==> config.mk <==
export PLATFORM = asap7
export DESIGN_NAME = v_lsu_agu
export DESIGN_NICKNAME = d
export VERILOG_FILES = /design/src/rtl/v_lsu_pkg.sv /design/src/rtl/v_lsu_lane.sv /design/src/rtl/v_lsu_agu.sv
export SDC_FILE = /design/constraint.sdc
export NUM_CORES = 1
export LEC_CHECK = 0
export BUFFER_PORTS_ARGS = -buffer_cell BUFx2_ASAP7_75t_R
export CAP_MARGIN = 15
export CORE_ASPECT_RATIO = 0.75
export CORE_UTILIZATION = 24
export CORNER = TC
export DETAILED_ROUTE_END_ITERATION = 12
export GPL_ROUTABILITY_DRIVEN = 1
export HOLD_SLACK_MARGIN = 5.0
export PLACE_DENSITY_LB_ADDON = 0.3
export REMOVE_ABC_BUFFERS = 1
export SETUP_SLACK_MARGIN = 15.0
export SYNTH_ARGS = -nofsm -noshare
export SYNTH_HDL_FRONTEND = slang
export SYNTH_SLANG_ARGS = --single-unit
==> constraint.sdc <==
# times in ps, capacitances in fF
create_clock -name clk -period 460 [get_ports clk]
set_input_delay 23 -clock clk [delete_from_list [all_inputs] [get_ports clk]]
set_output_delay 23 -clock clk [all_outputs]
set_load 1 [all_outputs]
==> src/rtl/v_lsu_pkg.sv <==
// Shared encodings for the vector load/store AGU: opcodes, element widths and FSM states.
package v_lsu_pkg;

   localparam logic [2:0] OpVle  = 3'b000;
   localparam logic [2:0] OpVlse = 3'b010;
   localparam logic [2:0] OpVse  = 3'b011;
   localparam logic [2:0] OpVsse = 3'b110;

   typedef enum logic [2:0] {
      Sew8  = 3'b000,
      Sew16 = 3'b001,
      Sew32 = 3'b010
   } sew_e;

   typedef enum logic [1:0] {
      StIdle,
      StReq,
      StWait,
      StDone
   } state_e;

   // Natural alignment of an element at the given byte offset within a word.
   function automatic logic misaligned(input logic [1:0] off, input logic [2:0] sew);
      return ((sew == Sew16) && off[0]) || ((sew == Sew32) && (off != 2'b00));
   endfunction

endpackage

==> src/rtl/v_lsu_lane.sv <==
// Byte-lane steering: store byte enables and replication, load extraction with zero-extension.
module v_lsu_lane
   import v_lsu_pkg::*;
(
   input  logic [2:0]  sew_i,
   input  logic [1:0]  off_i,
   input  logic [31:0] st_data_i,
   input  logic [1:0]  ld_off_i,
   input  logic [31:0] ld_word_i,
   output logic [3:0]  be_o,
   output logic [31:0] wdata_o,
   output logic [31:0] ld_elem_o
);

   logic [31:0] shifted;

   always_comb begin
      be_o      = 4'b0000;
      wdata_o   = 32'h0;
      ld_elem_o = 32'h0;
      shifted   = ld_word_i >> {ld_off_i, 3'b000};
      unique case (sew_i)
         Sew8: begin
            be_o      = 4'b0001 << off_i;
            wdata_o   = {4{st_data_i[7:0]}};
            ld_elem_o = {24'h0, shifted[7:0]};
         end
         Sew16: begin
            be_o      = 4'b0011 << off_i;
            wdata_o   = {2{st_data_i[15:0]}};
            ld_elem_o = {16'h0, shifted[15:0]};
         end
         Sew32: begin
            be_o      = 4'b1111;
            wdata_o   = st_data_i;
            ld_elem_o = shifted;
         end
         default: ;
      endcase
   end

endmodule

==> src/rtl/v_lsu_agu.sv <==
// Vector load/store address generator: walks elements 0..vl-1, one outstanding memory request.
module v_lsu_agu
   import v_lsu_pkg::*;
#(
   parameter int unsigned MAX_VL = 32,
   parameter int unsigned IDX_W  = $clog2(MAX_VL) + 1
) (
   input  logic             clk,
   input  logic             nrst,
   input  logic             start,
   input  logic [2:0]       ld_store_op,
   input  logic [2:0]       vsew,
   input  logic [IDX_W-1:0] vl,
   input  logic [31:0]      base_addr,
   input  logic [31:0]      stride,
   input  logic [31:0]      vs3_rdata,
   output logic [IDX_W-1:0] elem_idx,
   output logic             mem_req,
   output logic             mem_we,
   output logic [31:0]      mem_addr,
   output logic [3:0]       mem_be,
   output logic [31:0]      mem_wdata,
   input  logic             mem_gnt,
   input  logic             mem_rvalid,
   input  logic [31:0]      mem_rdata,
   output logic             vrf_we,
   output logic [IDX_W-1:0] vrf_widx,
   output logic [31:0]      vrf_wdata,
   output logic             busy,
   output logic             done,
   output logic             err
);

   state_e           state_q;
   logic [2:0]       sew_q;
   logic             store_q;
   logic [IDX_W-1:0] vl_q, elem_idx_q, vrf_widx_q;
   logic [31:0]      addr_q, stride_q, vrf_wdata_q;
   logic [1:0]       off_q;
   logic             mem_req_q, err_q, vrf_we_q;

   logic [31:0] addr_d;
   logic        last;
   logic        legal_in, store_in, strided_in;
   logic [3:0]  lane_be;
   logic [31:0] lane_wdata, lane_elem;

   assign addr_d     = addr_q + stride_q;
   assign last       = (elem_idx_q == vl_q - IDX_W'(1));
   assign store_in   = (ld_store_op == OpVse) || (ld_store_op == OpVsse);
   assign strided_in = (ld_store_op == OpVlse) || (ld_store_op == OpVsse);
   assign legal_in   = ((ld_store_op == OpVle) || (ld_store_op == OpVlse) || store_in) &&
                       ((vsew == Sew8) || (vsew == Sew16) || (vsew == Sew32));

   v_lsu_lane u_lane (
      .sew_i     (sew_q),
      .off_i     (addr_q[1:0]),
      .st_data_i (vs3_rdata),
      .ld_off_i  (off_q),
      .ld_word_i (mem_rdata),
      .be_o      (lane_be),
      .wdata_o   (lane_wdata),
      .ld_elem_o (lane_elem)
   );

   // mem_req_q low while in StReq marks a misaligned element: no request, finish with err.
   always_ff @(posedge clk) begin
      if (nrst) begin
         state_q     <= StIdle;
         sew_q       <= 3'b000;
         store_q     <= 1'b0;
         vl_q        <= '0;
         elem_idx_q  <= '0;
         vrf_widx_q  <= '0;
         addr_q      <= 32'h0;
         stride_q    <= 32'h0;
         vrf_wdata_q <= 32'h0;
         off_q       <= 2'b00;
         mem_req_q   <= 1'b0;
         err_q       <= 1'b0;
         vrf_we_q    <= 1'b0;
      end else begin
         vrf_we_q <= 1'b0;
         unique case (state_q)
            StIdle: begin
               if (start) begin
                  sew_q      <= vsew;
                  store_q    <= store_in;
                  vl_q       <= vl;
                  addr_q     <= base_addr;
                  stride_q   <= strided_in ? stride : (32'd1 << vsew[1:0]);
                  elem_idx_q <= '0;
                  if (!legal_in) begin
                     err_q   <= 1'b1;
                     state_q <= StDone;
                  end else if (vl == '0) begin
                     state_q <= StDone;
                  end else begin
                     mem_req_q <= !misaligned(base_addr[1:0], vsew);
                     state_q   <= StReq;
                  end
               end
            end
            StReq: begin
               if (!mem_req_q) begin
                  err_q   <= 1'b1;
                  state_q <= StDone;
               end else if (mem_gnt) begin
                  if (!store_q) begin
                     mem_req_q <= 1'b0;
                     off_q     <= addr_q[1:0];
                     state_q   <= StWait;
                  end else if (last) begin
                     mem_req_q <= 1'b0;
                     state_q   <= StDone;
                  end else begin
                     addr_q     <= addr_d;
                     elem_idx_q <= elem_idx_q + IDX_W'(1);
                     mem_req_q  <= !misaligned(addr_d[1:0], sew_q);
                  end
               end
            end
            StWait: begin
               if (mem_rvalid) begin
                  vrf_we_q    <= 1'b1;
                  vrf_widx_q  <= elem_idx_q;
                  vrf_wdata_q <= lane_elem;
                  if (last) begin
                     state_q <= StDone;
                  end else begin
                     addr_q     <= addr_d;
                     elem_idx_q <= elem_idx_q + IDX_W'(1);
                     mem_req_q  <= !misaligned(addr_d[1:0], sew_q);
                     state_q    <= StReq;
                  end
               end
            end
            StDone: begin
               err_q   <= 1'b0;
               state_q <= StIdle;
            end
            default: state_q <= StIdle;
         endcase
      end
   end

   assign elem_idx  = elem_idx_q;
   assign mem_req   = mem_req_q;
   assign mem_we    = mem_req_q & store_q;
   assign mem_addr  = mem_req_q ? {addr_q[31:2], 2'b00} : 32'h0;
   assign mem_be    = mem_req_q ? lane_be : 4'b0000;
   assign mem_wdata = (mem_req_q & store_q) ? lane_wdata : 32'h0;
   assign vrf_we    = vrf_we_q;
   assign vrf_widx  = vrf_widx_q;
   assign vrf_wdata = vrf_wdata_q;
   assign busy      = (state_q == StReq) || (state_q == StWait);
   assign done      = (state_q == StDone);
   assign err       = err_q;

endmodule

# After elaboration in Yosys (flattened, before gate mapping)
# Cells that the tools add are included.
[word_totals] ff_bits=125 out_inout_bits=118 elab_cells=125
[op_classes] muxes=46 bitwise=3 reduce_logical=33 eq_ne=23 add_sub_neg=3 n_shift=4
[op_table] operator="two-way mux 32 bit" n=9
[op_table] operator="one-hot mux 32 bit (3 select lines)" n=3
[op_table] operator="two-way mux 6 bit" n=6
[op_table] operator="adder 32 bit" n=1
[op_table] operator="left shift 1 x 2 -> 32 bit (first input constant)" n=1
[op_table] operator=">> shifter 32 x 5 -> 32 bit" n=1
[op_table] operator="!= test 2 bit (second input constant)" n=10
[op_table] operator="two-way mux 2 bit" n=9
[op_table] operator="one-hot mux 6 bit (3 select lines)" n=1
[op_table] operator="two-way mux 1 bit" n=13
[op_table] operator="== test 3 x 2 -> 1 bit (second input constant)" n=4
[op_table] operator="one-hot mux 4 bit (3 select lines)" n=1
[op_table] operator="AND reduction 4 bit" n=3
[op_table] operator="AND reduction 6 bit" n=2
[op_table] operator="zero test 3 bit" n=3
[op_table] operator="logical OR 1 bit" n=9
[op_table] operator="one-hot mux 2 bit (4 select lines)" n=1
[op_table] operator="adder 6 x 1 -> 6 bit (second input constant)" n=1
[op_table] operator="== test 3 x 1 -> 1 bit (second input constant)" n=2
[op_table] operator="== test 6 bit" n=1
[op_table] operator="zero test 6 bit" n=1
[op_table] operator="one-hot mux 1 bit (3 select lines)" n=2
[op_table] operator="nonzero test 3 bit" n=2
[op_table] operator="subtractor 6 x 1 -> 6 bit (second input constant)" n=1
[op_table] operator="16 further kinds" n=25

# Longest topological paths before layout
# Gate-level depths: netlist of run 1.
[logic_depth] depth_word=10 ltp_mapped=12 mapped_depth_nobuf=11

# Modules after synthesis
# Synthesis of run 1 repeated with hierarchy kept, for this count alone.
[unflattened] hier_cells=1394 area_unflattened_um2=160.161
[modules_own_cells] mod="v_lsu_agu" n_inst=1 area_each_um2=142.126 cells_per_inst=1205
[modules_own_cells] mod="v_lsu_lane" n_inst=1 area_each_um2=18.035 cells_per_inst=189

# Worst setup path after synthesis of run 1
# No wires, ideal clock.
[synth_timing] kind="register to register" from="reg addr_q[1]" to="reg addr_q[28]" period_less_slack_ps=420.9 path_slack_ps=39.1 required_time_ps=453.2 path_stages_with_launch=13 arrival_time_ps=414.1 setup_ps=6.8 cell_sequence="DFFHQNx1 BUFx2 INVx1 FAx1 MAJx2 OA211x2 OR4x1 AO21x1 AO21x2 OA21x2 OR5x1 AND4x1 OA211x2"
[synth_via] elab_chain_len=6
[synth_rtl] element="start: declaration" line_no="v_lsu_agu.sv:38" source="logic [31:0] addr_q, stride_q, vrf_wdata_q;"
[synth_rtl] element="start signal: assignment" line_no="v_lsu_agu.sv:90" source="addr_q <= base_addr;"
[synth_rtl] element="start signal: assignment" line_no="v_lsu_agu.sv:117" source="addr_q <= addr_d;"
[synth_rtl] element="start signal: assignment" line_no="v_lsu_agu.sv:131" source="addr_q <= addr_d;"
[synth_rtl] element="adder 32 bit (*)" line_no="v_lsu_agu.sv:48" source="assign addr_d = addr_q + stride_q;"
[synth_rtl] element="two-way mux 32 bit (*)" line_no="v_lsu_agu.sv:113, v_lsu_agu.sv:128"
[synth_rtl] element="two-way mux 32 bit" line_no="v_lsu_agu.sv:109" source="if (!store_q) begin"
[synth_rtl] element="two-way mux 32 bit" line_no="v_lsu_agu.sv:108" source="end else if (mem_gnt) begin"
[synth_rtl] element="two-way mux 32 bit" line_no="v_lsu_agu.sv:105" source="if (!mem_req_q) begin"
[synth_rtl] element="one-hot mux 32 bit (3 select lines) (*)" line_no="v_lsu_agu.sv:84" source="unique case (state_q)"
# Mark *: on every way between the ends. The rest lies on a longest branch, timed or not. The select of a mux whose other input is x is not followed.
# A chain may end at the register's enable or synchronous reset.

# Worst setup path in the final report of run 1
[layout_timing] from="reg addr_q[0]" to="reg addr_q[28]"
# The elaborated chain is that of the path after synthesis.

==> results.py, run 1 <==
metrics = {
    "die": {
        "die_h_microns": 23.6,
        "die_w_microns": 30.9,
        "io_pins": 263,
        "initial_core_util_pct": 24.4,
        "die_area_sq_um": 730,
        "rows": 79,
        "fp.coreArea_sq_um": 615,
    },
    "synthesis": {
        "synthCells": 1281,
        "synth_ff_type": "DFFHQNx1",
        "synthArstFlopShare_pct": 0,
        "synth_top_area_share_pct": 24.3,
        "yosys_warnings": 1,
        "synth-seq-cells": 125,
        "syn-mean-instance-area_sq_um": 0.117,
        "mappedNetlistArea_sq_um": 150,
        "yosysTopAreaCell": "DFFHQNx1",
        "synth_cell_type_count": 45,
        "synth-seq-area-share_pct": 24.3,
        "synthTopCellsByArea": "DFFHQNx1 24%, OA21x2 6.4%, AND2x2 6.0%, NOR2x1 5.0%, OA211x2 4.7%",
    },
    "hold_path": {
        "hold-path-endpoint": "addr_q[2]$_SDFFE_PP0P_",
        "hp-start": "base_addr[2]",
        "hold_class": "input pin to flip-flop",
        "min_path_cells": 5,
    },
    "sta": {
        "whs_ps": 8.09,
        "final_max_slew_viol_count": 0,
        "min_period_ps": 430,
        "skew_ps": 9.72,
        "rsz0062_at_grt": "no",
        "fin_crit_sh_pct": 93.4,
        "fmax_mhz": 2330,
        "relSlewSlack_pct": 47.1,
        "finalHoldViolCount": 0,
        "setup_violations": 0,
        "tightest_slew_ps": 169,
    },
    "critical_path": {
        "r2r_start": "addr_q[0]$_SDFFE_PP0P_",
        "cp_cell_sequence": "NOR2x1, FAx1, MAJx2, OA211x2, OR4x1, AO21x1, AO21x2, OA21x2, OR5x1, AND4x1, OA211x2",
        "criticalPathCategory": "flip-flop to flip-flop",
        "crit_fanout": 5,
        "r2r_cells": 11,
        "crit_family": "compound AO/OA/AOI/OAI gates",
        "cp.arrival_ps": 501,
        "cp.required_ps": 532,
        "end_kind": "flip-flop",
        "rrSetupSlack_ps": 30,
        "path_buf_inv": 0,
        "crit_path_max_incr_delay_ps": 57,
        "worst_path_most_repeated_cell": "OA211x2",
        "slowest_stage": "DFFHQNx1",
        "rr_endpoint": "addr_q[28]$_SDFFE_PP0P_",
        "cp-start-kind": "flip-flop",
    },
    "power_and_ir_drop": {
        "power.density_mw_per_mm2": 11600,
        "power_switching_mw": 0.863,
        "ir_drop_mv": 4.06,
        "p_int_mw": 1.34,
        "seqPwrFrac_pct": 26.3,
        "p_comb_share_pct": 49.3,
        "clkPwrFrac_pct": 24.4,
        "p_leak_nw": 184,
        "p_sw_share_pct": 39.1,
    },
    "detailed_routing": {
        "first_pass_iters": 4,
        "antenna_left": 0,
        "drcViolationCount": 0,
        "vias_per_cell": 7.30,
        "wl_per_cell_microns": 2.51,
        "via_count": 13500,
        "wl_mm": 4.65,
        "dr.first_iter.drc_count": 258,
    },
    "finish": {
        "syn2layout_area_growth_pct": 26.4,
        "fin_nets": 1789,
        "final_common_cell": "BUFx2",
        "layout_common_cells": "420 x BUFx2, 123 x DFFHQNx1, 105 x INVx1",
        "antenna_cells": 0,
        "post-route-util_pct": 30.8,
        "drive_above_1_share_pct": 54.8,
    },
    "clock_tree": {
        "cts.sinks": 125,
        "cts_max_level": 4,
        "clk_latency_ps": 85,
        "cts_buffers": 17,
        "clk_path_buf_depth": 2,
        "cts.reportedPaths.clkPinSlew_ps": 13,
        "cts-root-buf": "BUFx8",
        "cts_tree": "done",
    },
    "place": {
        "io_buffers": 260,
        "gp_congestion": 0.559,
        "hpwl_mm": 3.52,
    },
    "grt": {
        "grt_pass1_wl_mm": 6.93,
        "grtUsageTotal_pct": 7.60,
        "grt_pass1_vias": 12700,
        "overflow": 0,
        "grt_max_degree": 56,
    },
    "run_status": {
        "status": "finished, final reports clean",
    },
    "flow_run": {
        "cap_violations": 0,
    },
}
area by class of cell:
| cell class | instances | area, sq um |
|---|---|---|
| tie cells | 2 | 0.0875 |
| clock inverters | 4 | 0.321 |
| well taps | 198 | 5.77 |
| inverters | 110 | 4.90 |
| fillers | 2964 | 426 |
| multi-input cells | 935 | 100 |
| clock buffers | 28 | 7.96 |
| repair buffers | 452 | 33.7 |
| flip-flops and latches | 125 | 36.5 |
flip-flops by register name (all words and copies together) (netlist names):
name	count
elem_idx	6
mem_req	1
sew_q	3
off_q	2
vrf_widx	6
addr_q	32
vl_q	6
stride_q	32
state_q	2
vrf_we	1
vrf_wdata	32
err	1
store_q	1
tightest hold or removal path: stages:
cell,delay (ps)
BUFx2,15
BUFx2,20
OAI21x1,11
AO221x1,25
INVx1,7
cell usage after synthesis (2+ instances only):
cell,number
XNOR2x2,33
AO22x1,9
OA221x2,6
XNOR2x1,5
OA31x2,5
OA211x2,60
OR4x1,19
AO21x1,76
OAI21x1,15
OR3x1,47
OR2x2,46
AO32x1,10
BUFx4f,2
OA222x2,2
OAI22x1,25
AND5x1,4
OA21x2,94
NAND3x1,4
MAJx2,27
AOI221x1,2
OR5x1,9
AO211x2,3
AO221x1,8
XOR2x2,29
BUFx2,92
OA22x2,5
AOI21x1,15
AND4x1,21
INVx1,109
NAND2x1,78
AOI211x1,6
AND3x1,61
AOI22x1,17
AND2x2,103
BUFx3,15
NOR2x1,86
DFFHQNx1,125
per-layer routing:
| layer | wire, microns | GRT usage, % | up-vias |
|---|---|---|---|
| M7 | 0 | 0 | - |
| M6 | 0 | 0 | 0 |
| M5 | 257 | 2.82 | 2 |
| M4 | 370 | 2.45 | 235 |
| M3 | 2010 | 13.9 | 780 |
| M2 | 2010 | 18.1 | 7361 |
| M1 | - | - | 5156 |
worst max path at each step:
| stage | start | endpoint | slack, ps | cells after the start |
|---|---|---|---|---|
| global placement | stride_q[1]$_SDFFE_PP0P_ | addr_q[24]$_SDFFE_PP0P_ | 31 | 11 |
| finish | addr_q[0]$_SDFFE_PP0P_ | addr_q[28]$_SDFFE_PP0P_ | 30 | 11 |
| global route | addr_q[0]$_SDFFE_PP0P_ | addr_q[28]$_SDFFE_PP0P_ | 20 | 11 |
| floorplan | mem_req$_SDFFE_PP0P_ | addr_q[24]$_SDFFE_PP0P_ | -124 | 6 |
| detailed placement | stride_q[1]$_SDFFE_PP0P_ | addr_q[24]$_SDFFE_PP0P_ | 27 | 11 |
| CTS | stride_q[1]$_SDFFE_PP0P_ | addr_q[28]$_SDFFE_PP0P_ | 19 | 11 |
per-stage QoR:
stage          TNS [ps]  instance area (sq um)  power (mW)  setup WS, ps  std cells
2_1_floorplan     -2635                    142        1.40          -124       1172
3_3_place_gp          0                    170        1.64          31.0       1663
3_5_place_dp          0                    170        1.65          26.9       1663
4_1_cts               0                    189        2.21          19.1       1853
5_1_grt               0                    190        2.29          19.9       1854
6_report              0                    190        2.21          30.2       1854
logic make-up after synthesis:
logic type                 Yosys count  share of synthesized area, %
buffers and inverters              220                          8.82
adders and majority gates           28                          2.50
AOI/OAI and AO/OA                  360                          28.2
other                                1                        0.0292
and+or+nand+nor                    480                          28.9
DFF                                125                          24.3
xor gates and xnor gates            67                          7.21
repair_timing:
| item | 4_1_cts | 5_1_grt |
|---|---|---|
| setup buffers | 0 | 1 |
| gates resized for setup | 0 | 2 |
| hold endpoints to repair | 89 | 0 |
| setup endpoints to repair | 0 | 2 |
| hold buffers | 158 | 0 |
power by group through the flow:
| stage | sequential [mW] | combinational (mW) | clock (mW) |
|---|---|---|---|
| 3_3_place_gp | 0.587 | 1.06 | 0 |
| 4_1_cts | 0.580 | 1.09 | 0.544 |
| 2_1_floorplan | 0.617 | 0.783 | 0 |
| 5_1_grt | 0.588 | 1.14 | 0.557 |
| 6_report | 0.580 | 1.09 | 0.539 |
| 3_5_place_dp | 0.589 | 1.06 | 0 |
Power figures use the tool's default switching activity.
==> run 2: changes to the inputs <==
--- a/config.mk
+++ b/config.mk
@@ -13,7 +13,7 @@
 export DETAILED_ROUTE_END_ITERATION = 12
 export GPL_ROUTABILITY_DRIVEN = 1
 export HOLD_SLACK_MARGIN = 5.0
-export PLACE_DENSITY_LB_ADDON = 0.3
+export PLACE_DENSITY = 0.44
 export REMOVE_ABC_BUFFERS = 1
 export SETUP_SLACK_MARGIN = 15.0
 export SYNTH_ARGS = -nofsm -noshare
==> results.py, run 2 (same netlist as run 1, synthesis figures left out) <==
metrics = {
    "finish": {
        "multi_input_area_sq_um": 100,
        "ff_latch_area_sq_um": 36.5,
        "antenna_cells": 0,
        "nFillCells": 3049,
        "fin_nets": 1802,
        "post-route-util_pct": 30.8,
        "final_common_cell": "BUFx2",
        "drive_above_1_share_pct": 55.0,
        "syn2layout_area_growth_pct": 26.2,
        "layout_common_cells": "429 x BUFx2, 123 x DFFHQNx1, 106 x INVx1",
    },
    "sta": {
        "skew_ps": 7.10,
        "final_max_slew_viol_count": 0,
        "min_period_ps": 436,
        "fmax_mhz": 2290,
        "fin_crit_sh_pct": 94.8,
        "whs_ps": 12.3,
        "finalHoldViolCount": 0,
        "tightest_slew_ps": 179,
        "setup_violations": 0,
        "rsz0062_at_grt": "no",
        "relSlewSlack_pct": 44.0,
    },
    "die": {
        "io_pins": 263,
        "die_w_microns": 30.9,
        "die_area_sq_um": 730,
        "initial_core_util_pct": 24.4,
        "die_h_microns": 23.6,
        "fp.coreArea_sq_um": 615,
        "rows": 79,
    },
    "grt": {
        "grtUsageTotal_pct": 7.76,
        "grt_pass1_vias": 12600,
        "overflow": 0,
        "grt_max_degree": 59,
        "grt_pass1_wl_mm": 6.99,
    },
    "clock_tree": {
        "cts_max_level": 4,
        "cts_tree": "done",
        "cts_buffers": 17,
        "clk_path_buf_depth": 2,
        "cts-root-buf": "BUFx8",
        "clk_latency_ps": 82,
        "cts.sinks": 125,
        "cts.reportedPaths.clkPinSlew_ps": 12,
    },
    "flow_run": {
        "cap_violations": 0,
    },
    "detailed_routing": {
        "wl_m2_mm": 2.14,
        "dr.first_iter.drc_count": 204,
        "antenna_left": 0,
        "wl_per_cell_microns": 2.54,
        "via_count": 13300,
        "wl_mm": 4.74,
        "drcViolationCount": 0,
        "vias_per_cell": 7.14,
        "first_pass_iters": 4,
        "wl_m4_microns": 309,
        "wl_m3_mm": 2.03,
    },
    "place": {
        "io_buffers": 260,
        "hpwl_mm": 3.60,
        "gp_congestion": 0.562,
    },
    "power_and_ir_drop": {
        "power.density_mw_per_mm2": 11300,
        "ir_drop_mv": 4.47,
        "power.total_mw": 2.13,
        "p_leak_nw": 183,
    },
    "critical_path": {
        "crit_fanout": 5,
        "rrSetupSlack_ps": 24,
        "criticalPathCategory": "flip-flop to flip-flop",
        "end_kind": "flip-flop",
        "cp.required_ps": 532,
        "cp.arrival_ps": 508,
        "cp-start-kind": "flip-flop",
    },
    "run_status": {
        "status": "finished, final reports clean",
    },
    "hold_path": {
        "hold_class": "input pin to flip-flop",
    },
}
-- run 2: cell count changes in the layout (fill, tap and decap cells not counted) --
cell / previous run / this run
BUFx3: 29 / 34
BUFx2: 420 / 429
BUFx4f: 3 / 4
INVx3: 4 / 3
BUFx24: 4 / 0
BUFx10: 2 / 4
INVx1: 105 / 106
INVx2: 4 / 3
-- run 2: worst paths after layout --
path | start | endpoint | cells past startpoint
setup reg to reg | stride_q[1]$_SDFFE_PP0P_ | addr_q[28]$_SDFFE_PP0P_ | 11
hold reg to reg | vrf_wdata[14]$_SDFFE_PP0P_ | vrf_wdata[14]$_SDFFE_PP0P_ | 2
setup / recovery | stride_q[1]$_SDFFE_PP0P_ | addr_q[28]$_SDFFE_PP0P_ | 11
hold / removal | base_addr[15] | addr_q[15]$_SDFFE_PP0P_ | 6
-- run 2: metrics by stage --
step,setup TNS [ps],worst slack (ps),cells,instance area (sq um)
floorplan,-2635,-124,1172,142
global placement,0,28.7,1668,170
detailed placement,0,25.1,1668,170
CTS,0,16.9,1863,189
global route,0,14.5,1866,189
finish,0,23.9,1866,189
-- run 2: cell type report --
class	instances	share of cell area, %
tie cells	2	0.0462
well taps	198	3.05
clock inverters	3	0.131
clock buffers	28	3.53
repair buffers	465	18.4
inverters	110	2.58
flip-flops and latches	125	19.3
multi-input cells	935	53.0
-- run 2: worst max-delay path, cell delays in order (launching register included) --
cell,delay (ps)
DFFHQNx1,58
INVx1,23
FAx1,29
MAJx2,37
OA211x2,36
OR4x1,43
AO21x1,30
AO21x2,39
OA21x2,29
OR5x1,47
AND4x1,19
OA211x2,34
-- run 2: timing repair --
action                     4_1_cts  5_1_grt
setup buffers                    0        2
hold endpoints to repair        92        1
setup endpoints to repair        0        2
hold buffers                   164        1
resized for setup                0        1
-- run 2: report_power, final --
group	internal, mW	total, mW	switching [mW]
logic	0.523	1.09	0.570
clock network	0.299	0.460	0.161
registers	0.458	0.581	0.123
-- run 2: per-layer routing --
layer  vias to the layer above  share of wire, %  track usage (%)
M1                        5182                 -                -
M2                        7237                45             18.8
M3                         676                43             14.0
M4                         218               6.5             2.39
M5                           2               5.3             2.97
M6                           0                 0                0
M7                           -                 0                0
==> run 3: changes to the inputs <==
--- a/config.mk
+++ b/config.mk
@@ -7,13 +7,15 @@
 export LEC_CHECK = 0
 export BUFFER_PORTS_ARGS = -buffer_cell BUFx2_ASAP7_75t_R
 export CAP_MARGIN = 15
+export CELL_PAD_IN_SITES_DETAIL_PLACEMENT = 0
+export CELL_PAD_IN_SITES_GLOBAL_PLACEMENT = 1
 export CORE_ASPECT_RATIO = 0.75
 export CORE_UTILIZATION = 24
 export CORNER = TC
 export DETAILED_ROUTE_END_ITERATION = 12
 export GPL_ROUTABILITY_DRIVEN = 1
 export HOLD_SLACK_MARGIN = 5.0
-export PLACE_DENSITY = 0.44
+export PLACE_DENSITY = 0.53
 export REMOVE_ABC_BUFFERS = 1
 export SETUP_SLACK_MARGIN = 15.0
 export SYNTH_ARGS = -nofsm -noshare
==> results.py, run 3 (same netlist as run 1, synthesis figures left out) <==
metrics = {
    "finish": {
        "stdcell_area_sq_um": 191,
        "layout_common_cells": "436 x BUFx2, 122 x DFFHQNx1, 105 x INVx1",
        "drive_above_1_share_pct": 55.4,
        "syn2layout_area_growth_pct": 27.2,
        "antenna_cells": 0,
        "final_common_cell": "BUFx2",
        "fin_nets": 1809,
    },
    "sta": {
        "relSlewSlack_pct": 48.1,
        "setup_violations": 0,
        "fin_crit_sh_pct": 95.3,
        "min_period_ps": 438,
        "final_max_slew_viol_count": 0,
        "whs_ps": 9.04,
        "finalHoldViolCount": 0,
        "fmax_mhz": 2280,
        "tightest_slew_ps": 166,
        "skew_ps": 13.5,
        "rsz0062_at_grt": "no",
        "worst_slack_ps": 21.8,
        "setup_tns_ps": 0,
    },
    "grt": {
        "grtUsageTotal_pct": 7.86,
        "grt_pass1_wl_mm": 7.07,
        "grt_max_degree": 72,
        "overflow": 0,
        "grt_pass1_vias": 12600,
    },
    "clock_tree": {
        "cts_max_level": 4,
        "clk_path_buf_depth": 2,
        "cts.reportedPaths.clkPinSlew_ps": 13,
        "cts.sinks": 125,
        "cts_buffers": 17,
        "cts_tree": "done",
        "clk_latency_ps": 88,
        "cts-root-buf": "BUFx8",
    },
    "detailed_routing": {
        "drcViolationCount": 0,
        "wl_m2_mm": 2.20,
        "via_count": 13400,
        "antenna_left": 0,
        "first_pass_iters": 4,
        "wl_mm": 4.84,
        "vias_per_cell": 7.15,
        "dr.first_iter.drc_count": 270,
        "wl_per_cell_microns": 2.58,
        "wl_m4_microns": 312,
        "wl_m3_mm": 2.06,
    },
    "die": {
        "initial_core_util_pct": 24.4,
        "die_w_microns": 30.9,
        "rows": 79,
        "fp.coreArea_sq_um": 615,
        "io_pins": 263,
        "die_area_sq_um": 730,
        "die_h_microns": 23.6,
    },
    "place": {
        "io_buffers": 260,
        "hpwl_mm": 3.60,
        "gp_congestion": 0.559,
        "place_area_sq_um": 170,
        "dp_slack_ps": 27.5,
    },
    "critical_path": {
        "worst_path_most_repeated_cell": "OA211x2",
        "cp-start-kind": "flip-flop",
        "crit_path_max_incr_delay_ps": 61,
        "crit_fanout": 5,
        "cp.required_ps": 531,
        "cp_cell_sequence": "INVx2, FAx1, MAJx2, OA211x2, OR4x1, AO21x1, AO21x2, OA21x2, OR5x1, AND4x1, OA211x2",
        "end_kind": "flip-flop",
        "criticalPathCategory": "flip-flop to flip-flop",
        "slowest_stage": "DFFHQNx1",
        "cp.arrival_ps": 509,
        "crit_family": "compound AO/OA/AOI/OAI gates",
        "path_buf_inv": 1,
    },
    "run_status": {
        "status": "finished, final reports clean",
    },
    "flow_run": {
        "cap_violations": 0,
    },
    "power_and_ir_drop": {
        "ir_drop_mv": 4.05,
        "p_leak_nw": 185,
        "power.density_mw_per_mm2": 11600,
        "power.total_mw": 2.20,
    },
    "hold_path": {
        "hold_class": "input pin to flip-flop",
    },
}
## run 3: changes by cell type in the layout (fill, tap and decap cells not counted), sizes merged
cell / change
BUF: +3
INV: +5
## run 3: timing repair
action,CTS,global route
setup buffers,0,2
endpoints found under the setup margin,0,3
hold buffers,161,15
hold endpoints to repair,93,14
gates resized for setup,0,3
## run 3: final cells by class
| type | count | area [sq um] |
|---|---|---|
| Tap cell | 198 | 5.77 |
| Clock buffer | 24 | 7.26 |
| Fill cell | 3025 | 424 |
| Clock inverter | 8 | 0.729 |
| Sequential cell | 125 | 36.5 |
| Timing Repair Buffer | 472 | 35.3 |
| Tie cell | 2 | 0.0875 |
| Inverter | 110 | 4.90 |
| Multi-Input combinational cell | 935 | 100 |
## run 3: per-layer routing
| layer | GRT usage (%) | share of wire, % |
|---|---|---|
| M4 | 2.32 | 6.4 |
| M5 | 3.02 | 5.5 |
| M7 | 0 | 0 |
| M6 | 0 | 0 |
| M3 | 14.0 | 43 |
| M2 | 19.4 | 45 |
## run 3: per-stage QoR
| stage | cells | utilization [%] |
|---|---|---|
| finish | 1874 | 31.0 |
| global route | 1874 | 31.0 |
| CTS | 1857 | 30.8 |
| detailed placement | 1664 | 27.6 |
| global placement | 1664 | 27.6 |
| floorplan | 1172 | - |
## run 3: power breakdown
group / total (mW) / internal [mW] / leakage (nW) / switching (mW)
clock network: 0.526 / 0.346 / 12.3 / 0.180
registers: 0.578 / 0.457 / 27.9 / 0.121
logic: 1.10 / 0.522 / 145 / 0.578
total: 2.20 / 1.33 / 185 / 0.878
## run 3: final timing paths
kind,endpoint,slack [ps],startpoint,depth (start not counted)
hold reg to reg,vrf_wdata[17]$_SDFFE_PP0P_,69,vrf_wdata[17]$_SDFFE_PP0P_,2
setup / recovery,addr_q[28]$_SDFFE_PP0P_,22,stride_q[1]$_SDFFE_PP0P_,11
hold / removal,stride_q[7]$_SDFFE_PP0P_,9,stride[7],5
setup reg to reg,addr_q[28]$_SDFFE_PP0P_,22,stride_q[1]$_SDFFE_PP0P_,11
## run 3: worst min-delay path, cell delays in order
cell    delay, ps
BUFx2          15
BUFx2          17
BUFx2          17
AND3x1         13
OA21x2         22
